$ cat config.mk
export PLATFORM = ihp-sg13g2
export DESIGN_NAME = mips_mem_arbiter_flat
export DESIGN_NICKNAME = d
export VERILOG_FILES = /design/src/rtl/mips_mem_arbiter_if.sv /design/src/rtl/mips_mem_arbiter.sv /design/src/flat_wrapper.sv
export SDC_FILE = /design/constraint.sdc
export NUM_CORES = 1
export LEC_CHECK = 0
export ABC_AREA = 1
export ABC_CLOCK_PERIOD_IN_PS = 2200
export BUFFER_PORTS_ARGS = -buffer_cell sg13g2_buf_2
export CAP_MARGIN = 20
export CORE_UTILIZATION = 25
export CTS_CLUSTER_SIZE = 8
export DETAILED_ROUTE_END_ITERATION = 16
export GPL_TIMING_DRIVEN = 0
export PLACE_DENSITY_LB_ADDON = 0.3
export SLEW_MARGIN = 25
export SYNTH_ARGS = -nofsm -noshare
export SYNTH_HDL_FRONTEND = slang
export SYNTH_SLANG_ARGS = --single-unit
$ cat constraint.sdc
create_clock -name clock_1 -period 2.2 [get_ports clock_1]
set_input_delay 0.33 -clock clock_1 [delete_from_list [all_inputs] [get_ports clock_1]]
set_output_delay 0.33 -clock clock_1 [all_outputs]
set_load 0.1 [all_outputs]
$ cat src/rtl/mips_mem_arbiter_if.sv
// mips_mem_arbiter_if: bundles the fetch, data and memory buses of the
// shared I/D memory arbiter.
//   halt                            : stall new grants
//   if_req/if_addr/if_gnt           : fetch request and grant
//   if_rdata/if_valid               : fetched word and its pulse
//   dm_req/dm_we/dm_addr/dm_wdata   : data request (load/store)
//   dm_gnt/dm_rdata/dm_valid        : data grant, load data, done pulse
//   mem_en/mem_we/mem_addr/mem_wdata: memory strobe and write port
//   mem_rdata                       : memory read data
//   busy                            : arbiter not idle
// slave = arbiter side, master = pipeline/memory side.
interface mips_mem_arbiter_if #(
   parameter int ADDR_W = 10,
   parameter int DATA_W = 32
);
   logic              halt;
   logic              if_req;
   logic [ADDR_W-1:0] if_addr;
   logic              if_gnt;
   logic [DATA_W-1:0] if_rdata;
   logic              if_valid;
   logic              dm_req;
   logic              dm_we;
   logic [ADDR_W-1:0] dm_addr;
   logic [DATA_W-1:0] dm_wdata;
   logic              dm_gnt;
   logic [DATA_W-1:0] dm_rdata;
   logic              dm_valid;
   logic              mem_en;
   logic              mem_we;
   logic [ADDR_W-1:0] mem_addr;
   logic [DATA_W-1:0] mem_wdata;
   logic [DATA_W-1:0] mem_rdata;
   logic              busy;

   modport slave (
      input  halt, if_req, if_addr,
      input  dm_req, dm_we, dm_addr, dm_wdata,
      input  mem_rdata,
      output if_gnt, if_rdata, if_valid,
      output dm_gnt, dm_rdata, dm_valid,
      output mem_en, mem_we, mem_addr, mem_wdata,
      output busy
   );

   modport master (
      output halt, if_req, if_addr,
      output dm_req, dm_we, dm_addr, dm_wdata,
      output mem_rdata,
      input  if_gnt, if_rdata, if_valid,
      input  dm_gnt, dm_rdata, dm_valid,
      input  mem_en, mem_we, mem_addr, mem_wdata,
      input  busy
   );
endinterface

$ cat src/rtl/mips_mem_arbiter.sv
// mips_mem_arbiter: shares one fixed-latency synchronous memory between
// the fetch stage and the MEM stage, data first with a starvation guard.
//   clock_1 : clock, all state on posedge
//   reset   : synchronous, active-high
//   bus     : mips_mem_arbiter_if.slave (requesters + memory)
module mips_mem_arbiter #(
   parameter int ADDR_W     = 10,
   parameter int DATA_W     = 32,
   parameter int MEM_LAT    = 2,
   parameter int STARVE_MAX = 4
) (
   input  logic                clock_1,
   input  logic                reset,
   mips_mem_arbiter_if.slave   bus
);
   localparam int SW = $clog2(STARVE_MAX + 1);

   typedef enum logic [1:0] {
      S_IDLE,
      S_ISSUE,
      S_WAIT,
      S_DONE
   } state_t;

   state_t            r_state;
   state_t            w_next;
   logic              r_owner_dm;
   logic              r_we;
   logic [ADDR_W-1:0] r_addr;
   logic [DATA_W-1:0] r_wdata;
   logic [2:0]        r_wait_cnt;
   logic [SW-1:0]     r_starve_cnt;
   logic [DATA_W-1:0] r_if_rdata;
   logic [DATA_W-1:0] r_dm_rdata;

   logic w_if_gnt;
   logic w_dm_gnt;
   logic w_starved;
   logic w_mem_en;
   logic w_done;
   logic w_capture;

   assign w_starved = (r_starve_cnt == SW'(STARVE_MAX));

   always_comb begin
      w_next   = r_state;
      w_if_gnt = 1'b0;
      w_dm_gnt = 1'b0;
      unique case (r_state)
         S_IDLE: begin
            if (!reset && !bus.halt) begin
               // data wins unless fetch has waited out the guard
               if (bus.dm_req && !(bus.if_req && w_starved))
                  w_dm_gnt = 1'b1;
               else if (bus.if_req)
                  w_if_gnt = 1'b1;
            end
            if (w_if_gnt || w_dm_gnt)
               w_next = S_ISSUE;
         end
         S_ISSUE: w_next = r_we ? S_DONE : S_WAIT;
         S_WAIT: begin
            if (r_wait_cnt == 3'd1)
               w_next = S_DONE;
         end
         S_DONE:  w_next = S_IDLE;
         default: w_next = S_IDLE;
      endcase
   end

   // last WAIT cycle is exactly MEM_LAT after mem_en
   assign w_capture = (r_state == S_WAIT) &&
                      (r_wait_cnt == 3'd1);

   always_ff @(posedge clock_1) begin
      if (reset) begin
         r_state      <= S_IDLE;
         r_owner_dm   <= 1'b0;
         r_we         <= 1'b0;
         r_addr       <= '0;
         r_wdata      <= '0;
         r_wait_cnt   <= '0;
         r_starve_cnt <= '0;
         r_if_rdata   <= '0;
         r_dm_rdata   <= '0;
      end else begin
         r_state <= w_next;
         if (w_if_gnt || w_dm_gnt) begin
            r_owner_dm <= w_dm_gnt;
            r_we       <= w_dm_gnt & bus.dm_we;
            r_addr     <= w_dm_gnt ? bus.dm_addr
                                   : bus.if_addr;
            r_wdata    <= w_dm_gnt ? bus.dm_wdata
                                   : '0;
         end
         if (!bus.if_req || w_if_gnt)
            r_starve_cnt <= '0;
         else if (w_dm_gnt && !w_starved)
            r_starve_cnt <= r_starve_cnt + 1'b1;
         if (r_state == S_ISSUE)
            r_wait_cnt <= 3'(MEM_LAT);
         else if (r_state == S_WAIT)
            r_wait_cnt <= r_wait_cnt - 3'd1;
         if (w_capture) begin
            if (r_owner_dm)
               r_dm_rdata <= bus.mem_rdata;
            else
               r_if_rdata <= bus.mem_rdata;
         end
      end
   end

   // reset suppresses strobes and pulses in the cycle it is applied
   assign w_mem_en = (r_state == S_ISSUE) && !reset;
   assign w_done   = (r_state == S_DONE) && !reset;

   assign bus.if_gnt    = w_if_gnt;
   assign bus.dm_gnt    = w_dm_gnt;
   assign bus.mem_en    = w_mem_en;
   assign bus.mem_we    = w_mem_en & r_we;
   assign bus.mem_addr  = w_mem_en ? r_addr : '0;
   assign bus.mem_wdata = w_mem_en ? r_wdata : '0;
   assign bus.if_valid  = w_done & ~r_owner_dm;
   assign bus.dm_valid  = w_done & r_owner_dm;
   assign bus.if_rdata  = r_if_rdata;
   assign bus.dm_rdata  = r_dm_rdata;
   assign bus.busy      = (r_state != S_IDLE);
endmodule

$ cat src/flat_wrapper.sv
// flat-port wrapper written by rule: the top's interface ports become plain ports
module mips_mem_arbiter_flat 
#(
   parameter int ADDR_W     = 10,
   parameter int DATA_W     = 32,
   parameter int MEM_LAT    = 2,
   parameter int STARVE_MAX = 4
)
  (clock_1, reset, bus_halt, bus_if_req, bus_if_addr, bus_dm_req, bus_dm_we, bus_dm_addr, bus_dm_wdata, bus_mem_rdata, bus_if_gnt, bus_if_rdata, bus_if_valid, bus_dm_gnt, bus_dm_rdata, bus_dm_valid, bus_mem_en, bus_mem_we, bus_mem_addr, bus_mem_wdata, bus_busy);
  mips_mem_arbiter_if #(.ADDR_W(ADDR_W), .DATA_W(DATA_W)) bus_i ();
  input  logic clock_1;
  input  logic reset;
  input wire logic [$bits(bus_i.halt)-1:0] bus_halt;
  input wire logic [$bits(bus_i.if_req)-1:0] bus_if_req;
  input wire logic [$bits(bus_i.if_addr)-1:0] bus_if_addr;
  input wire logic [$bits(bus_i.dm_req)-1:0] bus_dm_req;
  input wire logic [$bits(bus_i.dm_we)-1:0] bus_dm_we;
  input wire logic [$bits(bus_i.dm_addr)-1:0] bus_dm_addr;
  input wire logic [$bits(bus_i.dm_wdata)-1:0] bus_dm_wdata;
  input wire logic [$bits(bus_i.mem_rdata)-1:0] bus_mem_rdata;
  output wire logic [$bits(bus_i.if_gnt)-1:0] bus_if_gnt;
  output wire logic [$bits(bus_i.if_rdata)-1:0] bus_if_rdata;
  output wire logic [$bits(bus_i.if_valid)-1:0] bus_if_valid;
  output wire logic [$bits(bus_i.dm_gnt)-1:0] bus_dm_gnt;
  output wire logic [$bits(bus_i.dm_rdata)-1:0] bus_dm_rdata;
  output wire logic [$bits(bus_i.dm_valid)-1:0] bus_dm_valid;
  output wire logic [$bits(bus_i.mem_en)-1:0] bus_mem_en;
  output wire logic [$bits(bus_i.mem_we)-1:0] bus_mem_we;
  output wire logic [$bits(bus_i.mem_addr)-1:0] bus_mem_addr;
  output wire logic [$bits(bus_i.mem_wdata)-1:0] bus_mem_wdata;
  output wire logic [$bits(bus_i.busy)-1:0] bus_busy;
  assign bus_i.halt = bus_halt;
  assign bus_i.if_req = bus_if_req;
  assign bus_i.if_addr = bus_if_addr;
  assign bus_i.dm_req = bus_dm_req;
  assign bus_i.dm_we = bus_dm_we;
  assign bus_i.dm_addr = bus_dm_addr;
  assign bus_i.dm_wdata = bus_dm_wdata;
  assign bus_i.mem_rdata = bus_mem_rdata;
  assign bus_if_gnt = bus_i.if_gnt;
  assign bus_if_rdata = bus_i.if_rdata;
  assign bus_if_valid = bus_i.if_valid;
  assign bus_dm_gnt = bus_i.dm_gnt;
  assign bus_dm_rdata = bus_i.dm_rdata;
  assign bus_dm_valid = bus_i.dm_valid;
  assign bus_mem_en = bus_i.mem_en;
  assign bus_mem_we = bus_i.mem_we;
  assign bus_mem_addr = bus_i.mem_addr;
  assign bus_mem_wdata = bus_i.mem_wdata;
  assign bus_busy = bus_i.busy;
  mips_mem_arbiter #(.ADDR_W(ADDR_W), .DATA_W(DATA_W), .MEM_LAT(MEM_LAT), .STARVE_MAX(STARVE_MAX)) u_core (.clock_1(clock_1), .reset(reset), .bus(bus_i));
endmodule
==> results.yml, run 1 <==
routing:
  ant_nets: 0
  wl_metal3_um: 12300
  wl_um: 27700
  metal4_length_um: 412
  first_pass_iters: 4
  via_per_inst: 4.98
  wl_metal2_um: 14900
  post_drt_wl_per_cell_um: 26.0
  vias: 5302
  drc_errors: 0
  highest-signal-layer: "Metal4"
  drt_iter0_drc: 165
synth:
  synth_seq_area_share_pct: 56.0
  synth_seq_cells: 116
  netlist_instances: 640
  yosysMostFrequentCell: "dfrbpq_1"
  synth_area_per_cell_um2: 15.9
  synth_area_leaders: "dfrbpq_1, a21oi_1, o21ai_1, inv_1, nand3_1"
  synth_commonest_cells: "dfrbpq_1, a21oi_1, inv_1"
  yosysTopAreaCell: "dfrbpq_1"
  ys_warn_count: 1
  synth_ff_type: "dfrbpq_1"
  ys_types: 24
  yosysTopAreaCellShare_pct: 56.0
  netlist_area_um2: 10100
timing:
  drv_fanout: 1
  max_slew_margin_pct: 88.9
  setup_ws_ns: 0.150
  hold_viol_final: 0
  timing.clock.skew_ns: 0.0180
  fmax_mhz: 488
  setup_viol: 0
  final.period_utilization_pct: 93.2
  min_period_ns: 2.05
  rsz0062_at_grt: "no"
  setup-tns-final_ns: 0
  holdWs_ns: 0.144
  worstMarginPinSlew_ns: 0.277
  slew_violations: 0
critical_path:
  crit_type: "reg -> out"
  endpoint_kind: "output pin"
  timing.rr.end: "u_core.r_wdata[6]"
  ff2ff_path_depth: 10
  crit_start: "u_core.r_starve_cnt[0]"
  required_ns: 1.87
  slowest_stage: "buf_4"
  slowest_delay_ns: 0.22
  critPathArrivalTime_ns: 1.72
  r2r_slack_ns: 0.65
  critPathMaxFanout: 8
  start_kind: "flip-flop"
  path_cells: "nor2_1, nand3_1, nand2_1, nand2_1, buf_4, buf_1, inv_4, buf_8, buf_1, buf_4"
  reg2reg_from: "u_core.r_starve_cnt[0]"
placement:
  io_buffers: 201
  hpwl_um: 22100
  place_ws_ns: 0.356
  gp_congestion: 0.513
  place_area_um2: 13200
floorplan:
  nWellTaps: 0
  core_region_area_um2: 39500
  start_util_pct: 25.7
  die_w_um: 236
  rows: 52
  die-area_um2: 55900
  io_pins: 203
  die_h_um: 236
clock_tree:
  clock_path_buffers: 3
  htreeDepth: 5
  tritoncts: "done"
  cts_made_buffers: 49
  clock_sinks: 116
  clkSlewWorstSetupHoldPaths_ns: 0.02
  postCtsHoldBufs: 0
  cts_setup_buffers: 0
  worstSkewPairLatency_ns: 0.38
  cts_root_buf: "buf_8"
power_and_ir_drop:
  ir_drop_mv: 6.90
  pwr-share-clk_pct: 46.7
  p_total_mw: 6.53
  power_frac_comb_pct: 7.6
  powerDensity_nw_per_um2: 443
  cell_internal_pwr_mw: 5.30
  p_leak_nw: 1630
  power_frac_seq_pct: 45.7
  p_sw_mw: 1.22
  p_sw_share_pct: 18.8
grt:
  grt_usage_pct: 6.52
  grt.overflow.total: 0
  grt_pass1_wl_um: 40700
  grt_antenna_before_repair: 0
  grt_pass1_vias: 5715
  grt_max_degree: 17
cells_and_area:
  areaGrowthSynthToFinish_pct: 45.2
  fin_nets: 1144
  n_antenna_cell: 0
  drive_gt1_share_pct: 27.6
  ff_latch_area_um2: 5680
  n_fill_cell: 2604
  design_area_um2: 14700
  multi_input_area_um2: 3290
hold_path:
  worst_hold_path_type: "in -> reg"
  min_to: "u_core.r_wdata[11]"
  worstHoldStart: "bus_dm_wdata[11]"
  whs_path_depth: 3
run_status:
  violations: "max-fanout violations"
  status: "complete, but fails checks"
run:
  max_cap_violations: 0
==> flip-flops by register name, summed over array words and instances, names as in the netlist <==
register             cells
u_core.r_owner_dm        1
u_core.r_starve_cnt      3
u_core.r_we              1
u_core.bus.dm_rdata     32
u_core.r_state           2
u_core.r_wait_cnt        3
u_core.bus.if_rdata     32
u_core.r_addr           10
u_core.r_wdata          32
==> layout by cell type, fill, tap and decap left out, drive strengths merged <==
cell / instances
dfrbpq: 116
tiehi: 116
or2: 1
nor2: 42
nor3: 3
nand2b: 2
inv: 109
buf: 345
nand4: 1
a221oi: 1
xor2: 1
nand3: 51
o21ai: 66
nor4: 2
nand2: 52
nor2b: 43
a21oi: 113
==> cell type report <==
| cell class | count | share of cell area [%] |
|---|---|---|
| tie cells | 116 | 5.71 |
| inverters | 97 | 3.65 |
| repair buffers | 248 | 14.8 |
| flip-flops and latches | 116 | 38.6 |
| multi-input cells | 378 | 22.3 |
| clock buffers | 49 | 10.2 |
| clock inverters | 12 | 0.443 |
| plain buffers | 48 | 4.32 |
==> critical path, delay by kind of cell, from the launching register on <==
| kind | cells | cell delay [ns] |
|---|---|---|
| flip-flops | 1 | 0.20 |
| buffers and inverters | 6 | 0.80 |
| AND/OR/NAND/NOR | 4 | 0.35 |
==> kinds of logic after synthesis <==
family / synth area share (%)
DFF: 56.0
buffers and inverters: 11.6
and+or+nand+nor: 16.1
xor gates and xnor gates: 0.143
other: 0.0715
AOI/OAI and AO/OA: 16.1
==> layer usage <==
metal / vias to the layer above / GRT usage [%]
Metal1: 2877 / -
Metal2: 2387 / 15.9
Metal3: 38 / 10.6
Metal4: 0 / 0.0853
Metal5: - / 0
==> stage by stage <==
step / utilization [%] / cells
detailed placement: 33.3 / 1003
CTS: 37.2 / 1064
global route: 37.3 / 1064
global placement: 32.4 / 956
floorplan: - / 755
finish: 37.3 / 1064
==> worst max-delay path by stage <==
stage                                   end  cells past startpoint
after global routing      bus_mem_wdata[28]                      9
after floorplan                bus_if_valid                      3
after global placement    bus_mem_wdata[24]                      8
after detailed placement         bus_if_gnt                     11
final                            bus_if_gnt                     10
after CTS                 bus_mem_wdata[24]                      9
==> power by group through the flow <==
stage                     logic (mW)  registers, mW  clock network [mW]
after floorplan                0.288           3.04                   0
after global placement         0.473           3.00                   0
after detailed placement       0.495           3.00                   0
after CTS                      0.497           2.98                3.10
after global routing           0.546           2.98                3.23
final                          0.494           2.98                3.05
==> what timing repair did <==
item / 4_1_cts / 5_1_grt
resized for setup: 0 / 2
hold endpoints to repair: 0 / 0
endpoints found under the setup margin: 0 / 2
Power figures use the tool's default switching activity.
==> run 2, diff against run 1 <==
Settings changed: CAP_MARGIN 20 to default, MAX_ROUTING_LAYER from default to Metal4.
==> results.yml, run 2 (synthesis results as in run 1) <==
run_status:
  status: "complete, but fails checks"
  violations: "max-fanout violations"
cells_and_area:
  areaGrowthSynthToFinish_pct: 45.2
  layout_common_cells: "buf_2, dfrbpq_1, tiehi, a21oi_1, inv_1"
  final_util_pct: 37.3
  final_common_cell: "buf_2"
  drive_gt1_share_pct: 27.6
  n_antenna_cell: 0
  fin_nets: 1144
critical_path:
  crit_top_cell: "inv_1"
  path_cells: "inv_1, nor2_1, inv_1, nor2_2, inv_2, buf_4, buf_1, nor2b_1, buf_2"
  start_kind: "flip-flop"
  endpoint_kind: "output pin"
  slowest_stage: "buf_2"
  crit_start: "u_core.r_state[0]"
  slowest_delay_ns: 0.24
  critPathMaxFanout: 8
  crit_type: "reg -> out"
  required_ns: 1.87
  critPathArrivalTime_ns: 1.72
  reg2reg_from: "u_core.r_starve_cnt[0]"
timing:
  min_period_ns: 2.05
  timing.clock.skew_ns: 0.00725
  slew_violations: 0
  hold_viol_final: 0
  setup_viol: 0
  fmax_mhz: 489
  setup-tns-final_ns: 0
  max_slew_margin_pct: 89.6
  worstMarginPinSlew_ns: 0.261
  final.period_utilization_pct: 93.0
  drv_fanout: 1
  rsz0062_at_grt: "no"
placement:
  hpwl_um: 22100
  io_buffers: 201
  gp_congestion: 0.640
power_and_ir_drop:
  p_leak_nw: 1630
  powerDensity_nw_per_um2: 443
  ir_drop_mv: 6.91
hold_path:
  worstHoldStart: "bus_dm_wdata[2]"
  worst_hold_path_type: "in -> reg"
routing:
  wl_um: 27700
  vias: 5323
  drt_iter0_drc: 186
  ant_nets: 0
  drc_errors: 0
  first_pass_iters: 4
  post_drt_wl_per_cell_um: 26.0
  via_per_inst: 5.00
grt:
  grt.overflow.total: 0
  grt_pass1_vias: 5765
  grt_antenna_before_repair: 0
  grt_pass1_wl_um: 40700
  metal4_usage_pct: 0.0853
  grt_usage_pct: 8.97
  grt_max_degree: 17
  use_metal3_pct: 10.6
  busiest_layer: "Metal2"
  metal2_usage_pct: 15.8
clock_tree:
  clock_sinks: 116
  worstSkewPairLatency_ns: 0.37
  cts_made_buffers: 49
  clkSlewWorstSetupHoldPaths_ns: 0.02
  cts_setup_buffers: 0
  postCtsHoldBufs: 0
  tritoncts: "done"
  htreeDepth: 5
  cts_root_buf: "buf_8"
  clock_path_buffers: 3
floorplan:
  die_h_um: 236
  rows: 52
  die-area_um2: 55900
  core_region_area_um2: 39500
  die_w_um: 236
  nWellTaps: 0
  io_pins: 203
  start_util_pct: 25.7
run:
  max_cap_violations: 0
[run 2: cell counts in the layout (fill, tap and decap cells not counted)]
No cell type changed its count.
[run 2: critical path, delay by kind of cell, from the launching register on]
family | cells | cell delay [ns]
flip-flops | 1 | 0.23
AND/OR/NAND/NOR | 3 | 0.31
buffers and inverters | 6 | 0.80
[run 2: area by class of cell]
| type | instances | area, um2 |
|---|---|---|
| flip-flops and latches | 116 | 5680 |
| tie cells | 116 | 842 |
| clock inverters | 12 | 65.3 |
| plain buffers | 48 | 637 |
| repair buffers | 248 | 2180 |
| clock buffers | 49 | 1500 |
| fillers | 2604 | 24800 |
| multi-input cells | 378 | 3290 |
| inverters | 97 | 537 |
[run 2: path summary, 6_finish.rpt]
path,to,slack (ns),cells past startpoint
hold reg to reg,u_core.bus.dm_rdata[2],0.28,2
setup / recovery,bus_mem_wdata[28],0.15,9
hold / removal,u_core.r_wdata[2],0.14,3
setup reg to reg,u_core.r_wdata[6],0.65,10
[run 2: repair_timing]
item	4_1_cts	5_1_grt
gates resized for setup	0	2
endpoints found under the setup margin	0	2
hold endpoints to repair	0	0
[run 2: metrics by stage]
step	std cells	hold WS (ns)	cell area, um2	total power, mW	setup slack, ns
floorplan	755	0.276	11000	3.33	0.0508
global placement	956	0.276	12800	3.48	0.632
detailed placement	1003	0.278	13200	3.50	0.356
CTS	1064	0.117	14700	6.58	0.0934
global route	1064	0.113	14700	6.75	0.00370
finish	1064	0.141	14700	6.53	0.154
[run 2: layer usage]
metal	share of wire [%]	wire, um
Metal2	54	15000
Metal3	45	12400
Metal4	1.2	332
Metal5	0	0
[run 2: report_power, final]
part	total, mW	switching, mW	internal, mW
sequential	2.98	0.0236	2.96
combinational	0.496	0.322	0.174
clock	3.05	0.880	2.17
